Note: the PDK is modified. The flow below ran on IHP SG13G2 with a modified .lib file, in which the cells' delays, pin capacitances and power were randomly rescaled. The results are therefore not those of the original IHP SG13G2. The other PDK files (.lef, .gds, wire RC) are unchanged.

==> config.mk <==
export PLATFORM = ihp-sg13g2
export DESIGN_NAME = wb_port_arbiter
export DESIGN_NICKNAME = d
export VERILOG_FILES = /design/src/rtl/wb_port_arbiter.sv
export SDC_FILE = /design/constraint.sdc
export NUM_CORES = 1
export LEC_CHECK = 0
export ABC_AREA = 1
export BUFFER_PORTS_ARGS = -buffer_cell sg13g2_buf_2
export CAP_MARGIN = 20
export CORE_ASPECT_RATIO = 1.25
export CORE_MARGIN = 20
export CORE_UTILIZATION = 47
export DETAILED_ROUTE_END_ITERATION = 7
export LIB_FILES = /design/modified/sg13g2_stdcell_typ_1p20V_25C.lib
export PLACE_DENSITY = 0.84
export SLEW_MARGIN = 20
export SYNTH_ARGS = -nofsm -noshare
export SYNTH_HDL_FRONTEND = slang
export SYNTH_SLANG_ARGS = --single-unit
==> constraint.sdc <==
create_clock -name clk -period 2.3 [get_ports clk]
set_input_delay 0.23 -clock clk [delete_from_list [all_inputs] [get_ports clk]]
set_output_delay 0.23 -clock clk [all_outputs]
set_load 0.02 [all_outputs]
==> src/rtl/wb_port_arbiter.sv <==
// Round-robin writeback arbiter: picks one of N_REQ execution units per cycle
// and registers its result into a single register-file write slot.
module wb_port_arbiter #(
    parameter int N_REQ = 3,
    parameter int XLEN  = 32,
    parameter int AW    = 5
) (
    input  logic                  clk,
    input  logic                  rst,
    input  logic [N_REQ-1:0]      req_valid,
    input  logic [N_REQ*AW-1:0]   req_rd,
    input  logic [N_REQ*XLEN-1:0] req_data,
    output logic [N_REQ-1:0]      req_ready,
    input  logic                  wb_stall,
    input  logic                  flush,
    output logic                  wb_valid,
    output logic                  wb_we,
    output logic [AW-1:0]         wb_rd,
    output logic [XLEN-1:0]       wb_data,
    output logic [31:0]           perf_wb_cnt
);

    localparam int PW = (N_REQ > 1) ? $clog2(N_REQ) : 1;

    logic [PW-1:0]   ptr;
    logic [PW-1:0]   sel;
    logic            found;
    logic            grant;
    logic [AW-1:0]   sel_rd;
    logic [XLEN-1:0] sel_data;

    function automatic logic [PW-1:0] wrap_idx(input int v);
        return PW'(v % N_REQ);
    endfunction

    // First valid requester at or after ptr, wrapping around.
    always_comb begin
        found = 1'b0;
        sel   = '0;
        for (int k = 0; k < N_REQ; k++) begin
            if (!found && req_valid[wrap_idx(int'(ptr) + k)]) begin
                found = 1'b1;
                sel   = wrap_idx(int'(ptr) + k);
            end
        end
    end

    assign grant    = found && !rst && !flush && !wb_stall;
    assign sel_rd   = req_rd[sel*AW +: AW];
    assign sel_data = req_data[sel*XLEN +: XLEN];

    always_comb begin
        req_ready = '0;
        if (grant) begin
            req_ready[sel] = 1'b1;
        end
    end

    always_ff @(posedge clk) begin
        if (rst) begin
            ptr         <= '0;
            wb_valid    <= 1'b0;
            wb_we       <= 1'b0;
            wb_rd       <= '0;
            wb_data     <= '0;
            perf_wb_cnt <= '0;
        end else if (flush) begin
            wb_valid <= 1'b0;
            wb_we    <= 1'b0;
        end else if (wb_stall) begin
            // Downstream is holding: keep the current slot intact.
            wb_valid <= wb_valid;
        end else if (grant) begin
            ptr         <= wrap_idx(int'(sel) + 1);
            wb_valid    <= 1'b1;
            wb_we       <= (sel_rd != '0);
            wb_rd       <= sel_rd;
            wb_data     <= sel_data;
            perf_wb_cnt <= perf_wb_cnt + 32'd1;
        end else begin
            wb_valid <= 1'b0;
            wb_we    <= 1'b0;
        end
    end

endmodule

==> ihp-sg13g2_excerpts/config.mk <==
# Some lines of ihp-sg13g2/config.mk
# The design's config.mk overrides what is set with ?=.
export DONT_USE_CELLS += \
sg13g2_lgcp_1 \
sg13g2_sighold \
sg13g2_slgcp_1 \
sg13g2_dfrbp_2
export CORE_MARGIN ?= 17.5
export PLACE_DENSITY ?= 0.65
export MIN_ROUTING_LAYER    ?= Metal2
export MAX_ROUTING_LAYER    ?= Metal5
==> ihp-sg13g2_excerpts/tech.lef <==
# Some lines of ihp-sg13g2/lef/sg13g2_tech.lef
LAYER Metal2
  TYPE ROUTING ;
  DIRECTION VERTICAL ;
  PITCH 0.48 ;
  WIDTH 0.20 ;
END Metal2
LAYER Metal3
  TYPE ROUTING ;
  DIRECTION HORIZONTAL ;
  PITCH 0.42 ;
  WIDTH 0.20 ;
END Metal3
LAYER Metal4
  TYPE ROUTING ;
  DIRECTION VERTICAL ;
  PITCH 0.48 ;
  WIDTH 0.20 ;
END Metal4
LAYER Metal5
  TYPE ROUTING ;
  DIRECTION HORIZONTAL ;
  PITCH 0.42 ;
  WIDTH 0.20 ;
END Metal5
# Some lines of ihp-sg13g2/lef/sg13g2_stdcell.lef
SITE CoreSite
  CLASS CORE ;
  SIZE 0.48 BY 3.78 ;
END CoreSite
==> ihp-sg13g2_excerpts/setRC.tcl <==
# Some lines of ihp-sg13g2/setRC.tcl
# Resistance in kohm and capacitance in pF, per um of wire. Final timing uses extracted values instead.
set_layer_rc -layer Metal2 -resistance 2.53519E-03 -capacitance 1.69121E-04
set_layer_rc -layer Metal3 -resistance 1.54329E-03 -capacitance 1.82832E-04
set_layer_rc -layer Metal4 -resistance 6.31424E-04 -capacitance 1.66454E-04
set_layer_rc -layer Metal5 -resistance 6.84051E-04 -capacitance 8.57431E-05
set_wire_rc -signal -resistance 2.07259E-03 -capacitance 1.73072E-04
set_wire_rc -clock -resistance 2.48603E-03 -capacitance 1.44812E-04
==> ihp-sg13g2_excerpts/modified/cells.lib <==
/* modified .lib (not the original values) */
/* An excerpt, not the whole library; the values are the modified ones that the flow read. Cells:
   for some kinds of gate, the type with the most instances after synthesis. It also covers part of
   the worst setup path after synthesis. Delay tables are given for some arcs of that path, cut to
   the rows and columns near its slews and loads. The other tables are samples, cut to their first
   index points. Everything else is left out. */
/* /design/modified/sg13g2_stdcell_typ_1p20V_25C.lib (modified) */
library (sg13g2_stdcell_typ_1p20V_25C) {
  delay_model : table_lookup;
  capacitive_load_unit (1,pf);
  leakage_power_unit : "1pW";
  time_unit : "1ns";
  voltage_unit : "1V";
  nom_voltage : 1.2;
  power_lut_template (POWER_7x7ds1) {
    variable_1 : input_transition_time;
    variable_2 : total_output_net_capacitance;
  }
  lu_table_template (TIMING_DELAY_7x7ds1) {
    variable_1 : input_net_transition;
    variable_2 : total_output_net_capacitance;
  }
  power_lut_template (passive_POWER_7x1ds1) {
    variable_1 : input_transition_time;
  }
  cell (sg13g2_a22oi_1) {
    area : 10.8486;
    cell_leakage_power : 220.795;
    pin (Y) {
      direction : "output";
      function : "!((A1*A2)+(B1*B2))";
      max_capacitance : 0.3;
      timing () {
        related_pin : "A1";
        timing_sense : negative_unate;
        timing_type : combinational;
        cell_rise (TIMING_DELAY_7x7ds1) {
          index_1 ("0.0186, 0.0966, 0.174");
          index_2 ("0.001, 0.0234, 0.039");
          values ( \
            "0.0551568, 0.189261, 0.281256", \
            "0.0836686, 0.223233, 0.315608", \
            "0.100624, 0.251511, 0.344712" \
          );
        }
      }
    }
    pin (A1) {
      direction : "input";
      capacitance : 0.00338293;
    }
    pin (A2) {
      direction : "input";
      capacitance : 0.0033743;
    }
    pin (B1) {
      direction : "input";
      capacitance : 0.00331128;
    }
    pin (B2) {
      direction : "input";
      capacitance : 0.00328678;
    }
  }
  cell (sg13g2_and2_1) {
    area : 9.072;
    cell_leakage_power : 242.194;
    pin (X) {
      direction : "output";
      function : "(A*B)";
      max_capacitance : 0.3;
      timing () {
        related_pin : "A";
        timing_sense : positive_unate;
        timing_type : combinational;
        cell_rise (TIMING_DELAY_7x7ds1) {
          index_1 ("0.0186, 0.0966, 0.174");
          index_2 ("0.001, 0.0234");
          values ( \
            "0.109391, 0.222885", \
            "0.162504, 0.277604", \
            "0.197358, 0.313822" \
          );
        }
      }
    }
    pin (A) {
      direction : "input";
      capacitance : 0.00211032;
    }
    pin (B) {
      direction : "input";
      capacitance : 0.00210498;
    }
  }
  cell (sg13g2_buf_1) {
    area : 7.2576;
    cell_leakage_power : 110.317;
    pin (X) {
      direction : "output";
      function : "A";
      max_capacitance : 0.3;
      timing () {
        related_pin : "A";
        timing_sense : positive_unate;
        timing_type : combinational;
        cell_rise (TIMING_DELAY_7x7ds1) {
          index_1 ("0.0186, 0.0966, 0.174");
          index_2 ("0.001, 0.0234, 0.039");
          values ( \
            "0.0690843, 0.160288, 0.220858", \
            "0.115334, 0.207427, 0.268096", \
            "0.144265, 0.237383, 0.297937" \
          );
        }
      }
    }
    pin (A) {
      direction : "input";
      capacitance : 0.00199178;
    }
  }
  cell (sg13g2_dfrbpq_1) {
    area : 48.9888;
    cell_leakage_power : 678.986;
    pin (Q) {
      direction : "output";
      function : "IQ";
      max_capacitance : 0.3;
      timing () {
        related_pin : "CLK";
        timing_sense : non_unate;
        timing_type : rising_edge;
        cell_rise (TIMING_DELAY_7x7ds1) {
          index_1 ("0.0186, 0.0966");
          index_2 ("0.0234, 0.039");
          values ( \
            "0.345627, 0.4132", \
            "0.405135, 0.472889" \
          );
        }
      }
    }
    pin (CLK) {
      direction : "input";
      capacitance : 0.0026035;
      internal_power () {
        rise_power (passive_POWER_7x1ds1) {
          index_1 ("0.0186, 0.0966, 0.174");
          values ( \
            "0.0079537, 0.00767556, 0.00769457" \
          );
        }
      }
    }
    pin (D) {
      direction : "input";
      capacitance : 0.00133444;
    }
    pin (RESET_B) {
      direction : "input";
      capacitance : 0.00478146;
    }
    ff (IQ,IQN) {
      clear : "RESET_B'";
      clocked_on : "CLK";
      next_state : "D";
    }
  }
  cell (sg13g2_inv_1) {
    area : 5.4432;
    cell_leakage_power : 85.0543;
    pin (Y) {
      direction : "output";
      function : "!(A)";
      max_capacitance : 0.3;
      timing () {
        related_pin : "A";
        timing_sense : negative_unate;
        timing_type : combinational;
        cell_rise (TIMING_DELAY_7x7ds1) {
          index_1 ("0.0186, 0.0966");
          index_2 ("0.001, 0.0234, 0.039");
          values ( \
            "0.0205647, 0.0848969, 0.128137", \
            "0.0398334, 0.127379, 0.172342" \
          );
        }
      }
      internal_power () {
        related_pin : "A";
        rise_power (POWER_7x7ds1) {
          index_1 ("0.0186, 0.0966, 0.174");
          index_2 ("0.001, 0.0234, 0.039");
          values ( \
            "0.00162466, 0.00208921, 0.00208282", \
            "0.00162417, 0.00183061, 0.00191264", \
            "0.0018205, 0.00177101, 0.00182056" \
          );
        }
      }
    }
    pin (A) {
      direction : "input";
      capacitance : 0.00312552;
    }
  }
  cell (sg13g2_nand2_1) {
    area : 7.2576;
    cell_leakage_power : 72.3086;
    pin (Y) {
      direction : "output";
      function : "!(A*B)";
      max_capacitance : 0.3;
    }
    pin (A) {
      direction : "input";
      capacitance : 0.00285707;
    }
    pin (B) {
      direction : "input";
      capacitance : 0.00294834;
    }
  }
  cell (sg13g2_nand3_1) {
    area : 9.072;
    pin (Y) {
      direction : "output";
      function : "!(A*B*C)";
      max_capacitance : 0.3;
      timing () {
        related_pin : "A";
        timing_sense : negative_unate;
        timing_type : combinational;
        cell_fall (TIMING_DELAY_7x7ds1) {
          index_1 ("0.0186, 0.0966, 0.174");
          index_2 ("0.001, 0.0234");
          values ( \
            "0.0557906, 0.228909", \
            "0.0881642, 0.275693", \
            "0.108754, 0.320458" \
          );
        }
      }
    }
    pin (A) {
      direction : "input";
      capacitance : 0.00285097;
    }
    pin (B) {
      direction : "input";
      capacitance : 0.0029794;
    }
    pin (C) {
      direction : "input";
      capacitance : 0.00294938;
    }
  }
  cell (sg13g2_nor2_1) {
    area : 7.2576;
    cell_leakage_power : 68.8265;
    pin (Y) {
      direction : "output";
      function : "!(A+B)";
      max_capacitance : 0.3;
      internal_power () {
        related_pin : "B";
        rise_power (POWER_7x7ds1) {
          index_1 ("0.0186, 0.0966, 0.174");
          index_2 ("0.001, 0.0234, 0.039");
          values ( \
            "0.00161027, 0.00191146, 0.00191327", \
            "0.00155014, 0.00172886, 0.00175447", \
            "0.00166122, 0.00171292, 0.00172664" \
          );
        }
      }
    }
    pin (A) {
      direction : "input";
      capacitance : 0.00301027;
    }
    pin (B) {
      direction : "input";
      capacitance : 0.00288987;
    }
  }
  cell (sg13g2_nor3_1) {
    area : 9.072;
    pin (Y) {
      direction : "output";
      function : "!(A+B+C)";
      max_capacitance : 0.3;
      timing () {
        related_pin : "B";
        timing_sense : negative_unate;
        timing_type : combinational;
        cell_rise (TIMING_DELAY_7x7ds1) {
          index_1 ("0.0186, 0.0966");
          index_2 ("0.001, 0.0234");
          values ( \
            "0.0734687, 0.27827", \
            "0.0993774, 0.307861" \
          );
        }
      }
    }
    pin (A) {
      direction : "input";
      capacitance : 0.00298087;
    }
    pin (B) {
      direction : "input";
      capacitance : 0.00299204;
    }
    pin (C) {
      direction : "input";
      capacitance : 0.00286977;
    }
  }
  cell (sg13g2_nor3_2) {
    area : 16.3296;
    pin (Y) {
      direction : "output";
      function : "!(A+B+C)";
      max_capacitance : 0.6;
      timing () {
        related_pin : "C";
        timing_sense : negative_unate;
        timing_type : combinational;
        cell_rise (TIMING_DELAY_7x7ds1) {
          index_1 ("0.0966, 0.174, 0.3294");
          index_2 ("0.001, 0.0468, 0.078");
          values ( \
            "0.0716132, 0.291324, 0.433413", \
            "0.0863048, 0.322851, 0.464881", \
            "0.10649, 0.383992, 0.530332" \
          );
        }
      }
    }
    pin (A) {
      direction : "input";
      capacitance : 0.00570209;
    }
    pin (B) {
      direction : "input";
      capacitance : 0.00569428;
    }
    pin (C) {
      direction : "input";
      capacitance : 0.00551613;
    }
  }
  cell (sg13g2_tiehi) {
    area : 7.2576;
    cell_leakage_power : 52.2595;
    pin (L_HI) {
      direction : "output";
      function : "1";
    }
  }
}
Results with the modified .lib:
# Yosys cells after proc, flatten, opt, wreduce, memory -nomap -nowiden
# Index checks and enable logic that the tools add are counted.
# totals
register_bits	73
in_bits	118
word_cells	55
# classes
addsub	4
n_mul	1
div_mod_pow	4
magnitude_cmp	5
n_shift	2
n_mux	17
n_bitwise	2
n_reduce_logical	14
# ops
cell	count
$mod 32x3->32 const B	3
$shiftx 96x8->32	1
$add 32x1->32 const B	1
$mod 3x3->32 const B	1
$shiftx 15x6->5	1
$lt 2x3->1 const B	4
$mux 1	9
$add 2x1->3 const B	2
$bmux 1 s2	3
$logic_and 1x1->1	6
$mux 2	3
$logic_not 1->1	5
$mul 2x3->5 const B	1
$reduce_bool 5->1	1
$add 2x2->3 const B	1
$mux 3	1
$reduce_and 3->1	1
$demux 1 s2	1
$ge 2x1->1 const B	1
$not 1->1	2
$reduce_or 2->1	1

# Depth between registers and ports, before layout
# logic_depth
ltp_word	15
mapped_depth	17

# Least setup slack after synthesis
# No wires, ideal clock.
# synth_path
kind	register -> register
startpoint	register perf_wb_cnt[0]
endpoint	register perf_wb_cnt[31]
setup_time_ps	204
arrival_time_ps	1812
slack_ps	284
stages_incl_launch_ff	13
synth_period_minus_slack_ps	2016
cell_sequence	dfrbpq_1 -> nand2_1 -> nor2_1 -> nand2_1 -> nor2_1 -> nand3_1 -> nor3_2 -> nand3_1 -> nor3_2 -> nand3_1 -> nor3_2 -> nor2b_1 -> nor3_1
# synth_via
elab_chain_cells	1
# synth_lines
item	line	rtl
from (decl)	20	output logic [31:0] perf_wb_cnt
from (signal assigned)	79	perf_wb_cnt <= perf_wb_cnt + 32'd1;
$add 32x1->32	79	
# Every way passes these cells.
# A chain may end at the register's enable or synchronous reset.

# Worst setup path in the final report
# layout_path
startpoint	register perf_wb_cnt[17]
endpoint	register perf_wb_cnt[31]
# The elaborated chain is that of the path after synthesis.

# The excerpt's cells in the synthesized netlist
# synth_cell_usage
cell_type	count	area_um2
nor2_1	146	1059.6
inv_1	97	528.0
dfrbpq_1	73	3576.2
nor3_1	69	626.0
a22oi_1	32	347.2
buf_1	25	181.4
nand2_1	25	181.4
nand3_1	6	54.4
nor3_2	5	81.6
and2_1	3	27.2
tiehi	1	7.3
other types (13)	75	792.9
total	557	7463.2

# Slew, load and delay along the worst setup path after synthesis
# No wires, ideal clock.
# synth_launch
kind	register -> register
launch_clock_arrival_ns	0.0000
# synth_arcs
cell_type	arc	edges	in_slew_ns	load_pF	cell_delay_ns
dfrbpq_1	CLK->Q	rise->rise	0.0000	0.0282	0.3520
nand2_1	A->Y	rise->fall	0.1906	0.0061	0.1261
nor2_1	A->Y	fall->rise	0.0960	0.0088	0.1170
nand2_1	A->Y	rise->fall	0.1012	0.0030	0.0814
nor2_1	A->Y	fall->rise	0.0575	0.0029	0.0670
nand3_1	A->Y	rise->fall	0.0515	0.0104	0.1444
nor3_2	C->Y	fall->rise	0.1422	0.0117	0.1341
nand3_1	A->Y	rise->fall	0.1288	0.0112	0.1870
nor3_2	C->Y	fall->rise	0.1694	0.0117	0.1406
nand3_1	A->Y	rise->fall	0.1326	0.0140	0.2126
nor3_2	C->Y	fall->rise	0.1951	0.0060	0.1152
nor2b_1	A->Y	rise->fall	0.1025	0.0030	0.0525
nor3_1	B->Y	fall->rise	0.0341	0.0013	0.0816
# synth_capture
arrival_time_ns	1.8115
required_ns	2.0956
slack_ns	0.2840

Results with the modified .lib:
==> flow_summary_export.csv <==
group,metric,value,unit
place,dp_hpwl,16600,µm
run,drv_cap,0,
min_path,min_from,"req_data[25]",
logic_synthesis,synth_cell_types,24,
layout,drive_gt1_share,30.9,%
logic_synthesis,synth_common_cells,"146 x nor2_1, 97 x inv_1, 73 x dfrbpq_1",
power_and_ir_drop,p_per_area,233,nW/µm²
power_and_ir_drop,power.leakage,0.331,µW
worst_setup_path,arrival,2470,ps
grt,grt_max_degree,17,
sta,slew_viol_final,0,
worst_setup_path,path_cells,"nand2_1, nor2_2, nand2_2, nor2_2, nand3_1, nor3_2, nand3_1, nor3_2, nand3_1, buf_2, nor4_2, nor3_2",
worst_setup_path,cpMaxStageDelayCell,"dfrbpq_2",
detailed_routing,viasPerCell,5.20,
place,gp_congestion,0.597,
layout,nFillCells,798,
min_path,hold_depth,3,
sta,fin_ws,102,ps
worst_setup_path,worstPathRequired,2570,ps
detailed_routing,post_drt_wl_per_cell,22.6,µm
sta,period_share,95.6,%
detailed_routing,routed_wl,20300,µm
floorplanning,tap_cells,0,
layout,nNetsFinal,1012,
sta,drv_fanout,1,
floorplanning,dieArea,27600,µm²
clocking,clock_path_buffers,2,
grt,grt_pass1_vias,4479,
grt,track_usage,9.51,%
logic_synthesis,yosysMostFrequentCell,"nor2_1",
grt,grt_pass1_wl,29900,µm
clocking,clkTransAtPathRegs,50,ps
worst_setup_path,regToRegStartpoint,"perf_wb_cnt[17]",
detailed_routing,drc_errors,0,
worst_setup_path,rr_worst_depth,12,
layout,multiInputGateArea,3190,µm²
grt,antenna_found_initial,0,
layout,regArea,3610,µm²
clocking,cts_tree,"built",
detailed_routing,dr.pass1.iters,4,
logic_synthesis,synth_area_leaders,"dfrbpq_1 48%, nor2_1 14%, nor3_1 8.4%",
floorplanning,core,15300,µm²
detailed_routing,via_count,4679,
layout,area_delta_synth_final,43.8,%
logic_synthesis,yosysTopAreaCell,"dfrbpq_1",
clocking,clock_sinks,73,
place,numPortBuffers,191,
grt,overflow,0,
detailed_routing,drtIter0Drc,222,
logic_synthesis,ys_seq_area_share,47.9,%
detailed_routing,antenna_left,0,
clocking,cts_root_buffer,"buf_4",
worst_setup_path,rrSetupSlack,100,ps
logic_synthesis,synth.cell_area,7460,µm²
worst_setup_path,path_max_fanout,4,
place,dpl_worst_slack,56.0,ps
worst_setup_path,cp_slowest_stage_delay,320,ps
worst_setup_path,crit_path_end_kind,"flop",
logic_synthesis,synth_ff_type,"dfrbpq_1",
clocking,cts_buffers,17,
logic_synthesis,ys_warn_count,1,
logic_synthesis,avgSynthCellArea,13.4,µm²
layout,antennaDiodeCount,0,
sta,setup_viol,0,
sta,max_slew_margin,88.0,%
worst_setup_path,regToRegEndpoint,"perf_wb_cnt[31]",
sta,period_needed,2200,ps
floorplanning,core.rowCount,36,
floorplanning,die_width,153,µm
sta,hold_viol_final,0,
sta,fin_skew,4.09,ps
worst_setup_path,worstSetupStartpointType,"flop",
logic_synthesis,syn-instance-count,557,
logic_synthesis,synth_seq_cells,73,
run_status,violations,"fanout limit",
place,post_dp_cell_area,9870,µm²
clocking,clkLatencyLatePin,460,ps
floorplanning,initial_core_util,48.8,%
floorplanning,ioPinCount,192,
clocking,htree_levels,4,
sta,worstMarginPinSlew,300,ps
sta,fmax,455,MHz
layout,utilization,70.2,%
run_status,outcome,"finished, violations left",
power_and_ir_drop,peakVddDrop,3.30,mV
min_path,hp-class,"input port to flop",
min_path,holdPathEnd,"wb_data[25]",
layout,fin_area,10700,µm²
floorplanning,die_height,181,µm
worst_setup_path,worst-setup-path-type,"flop to flop",
logic_synthesis,yosysTopAreaCellShare,47.9,%
layout make-up:
type / instances / share of cell area, %
Inverter: 99 / 5.10
Tie cell: 73 / 4.94
Sequential cell: 73 / 33.7
Clock buffer: 17 / 3.65
Multi-Input combinational cell: 353 / 29.7
Timing Repair Buffer: 277 / 22.6
Clock inverter: 7 / 0.355
sequential cells by signal, indices dropped and copies added (netlist names):
register and count:
perf_wb_cnt 32, wb_data 32, wb_rd 5, ptr 2
wb_valid 1, wb_we 1
metal layers:
layer,part of all wire [%],up-vias,wire length (µm),track usage (%)
Metal3,39,144,7900,13.3
Metal1,-,2464,-,-
Metal4,4.2,0,846,0.197
Metal2,57,2071,11600,26.1
Metal5,0,-,0,0
stage by stage:
stage / power, µW / TNS, ps / hold slack [ps] / std cells
detailed placement: 1600 / 0 / 430 / 841
floorplan: 1450 / 0 / 424 / 629
global placement: 1590 / 0 / 420 / 841
global route: 2620 / -267 / 26.1 / 899
finish: 2500 / 0 / 59.1 / 899
CTS: 2520 / 0 / 30.6 / 867
report_power, final:
part / total (µW) / switching (µW) / internal, µW
Combinational: 326 / 186 / 140
Sequential: 1280 / 11.6 / 1260
Clock: 902 / 326 / 576
worst max path at each step:
stage,cells after the start,slack [ps],to,startpoint
5_1_grt,11,-70,perf_wb_cnt[31],perf_wb_cnt[20]
2_1_floorplan,12,280,perf_wb_cnt[31],perf_wb_cnt[0]
3_3_place_gp,12,190,wb_data[3],ptr[1]
6_report,12,100,perf_wb_cnt[31],perf_wb_cnt[17]
3_5_place_dp,12,60,perf_wb_cnt[30],perf_wb_cnt[15]
4_1_cts,12,10,perf_wb_cnt[30],perf_wb_cnt[1]
cell usage in the layout, fill, tap and decap left out:
cell type / synthesis / layout
and4_1: 1 / 1
and2_2: 1 / 1
buf_1: 25 / 75
nor2_1: 146 / 137
buf_8: 1 / 19
a21oi_2: 0 / 1
nor2_2: 1 / 10
inv_2: 2 / 2
nor4_1: 34 / 32
nand2_2: 3 / 13
dfrbpq_2: 0 / 20
a21oi_1: 11 / 10
buf_4: 2 / 2
nor3_2: 5 / 7
nor4_2: 0 / 2
and2_1: 3 / 3
a22oi_1: 32 / 32
inv_4: 0 / 1
nor2b_1: 12 / 12
buf_2: 3 / 198
nand3_1: 6 / 6
nand2_1: 25 / 15
inv_1: 97 / 103
nand3b_1: 2 / 2
tiehi: 1 / 73
dfrbpq_1: 73 / 53
nor2b_2: 2 / 2
nor3_1: 69 / 67
repair_timing:
item                       4_1_cts  5_1_grt
setup endpoints to repair        1       44
hold buffers                     0        0
pin swaps                        0        8
gates resized for setup          6       51
setup buffers                    2       33
worst max-delay path: cells and delay by family (launching register included):
kind          cells  cell delay (ps)
simple gates     11             1490
buf+inv           1              200
flops             1              320
kinds of logic (layout without fill, tap and decap cells):
kind of cell | after synthesis | after routing | share of synthesized area [%]
AND/OR/NAND/NOR | 310 | 310 | 35.2
buffers and inverters | 130 | 400 | 10.8
flip-flops | 73 | 73 | 47.9
AO/OA/AOI/OAI | 43 | 43 | 5.99
other | 1 | 73 | 0.0972
Power figures use the tool's default switching activity.
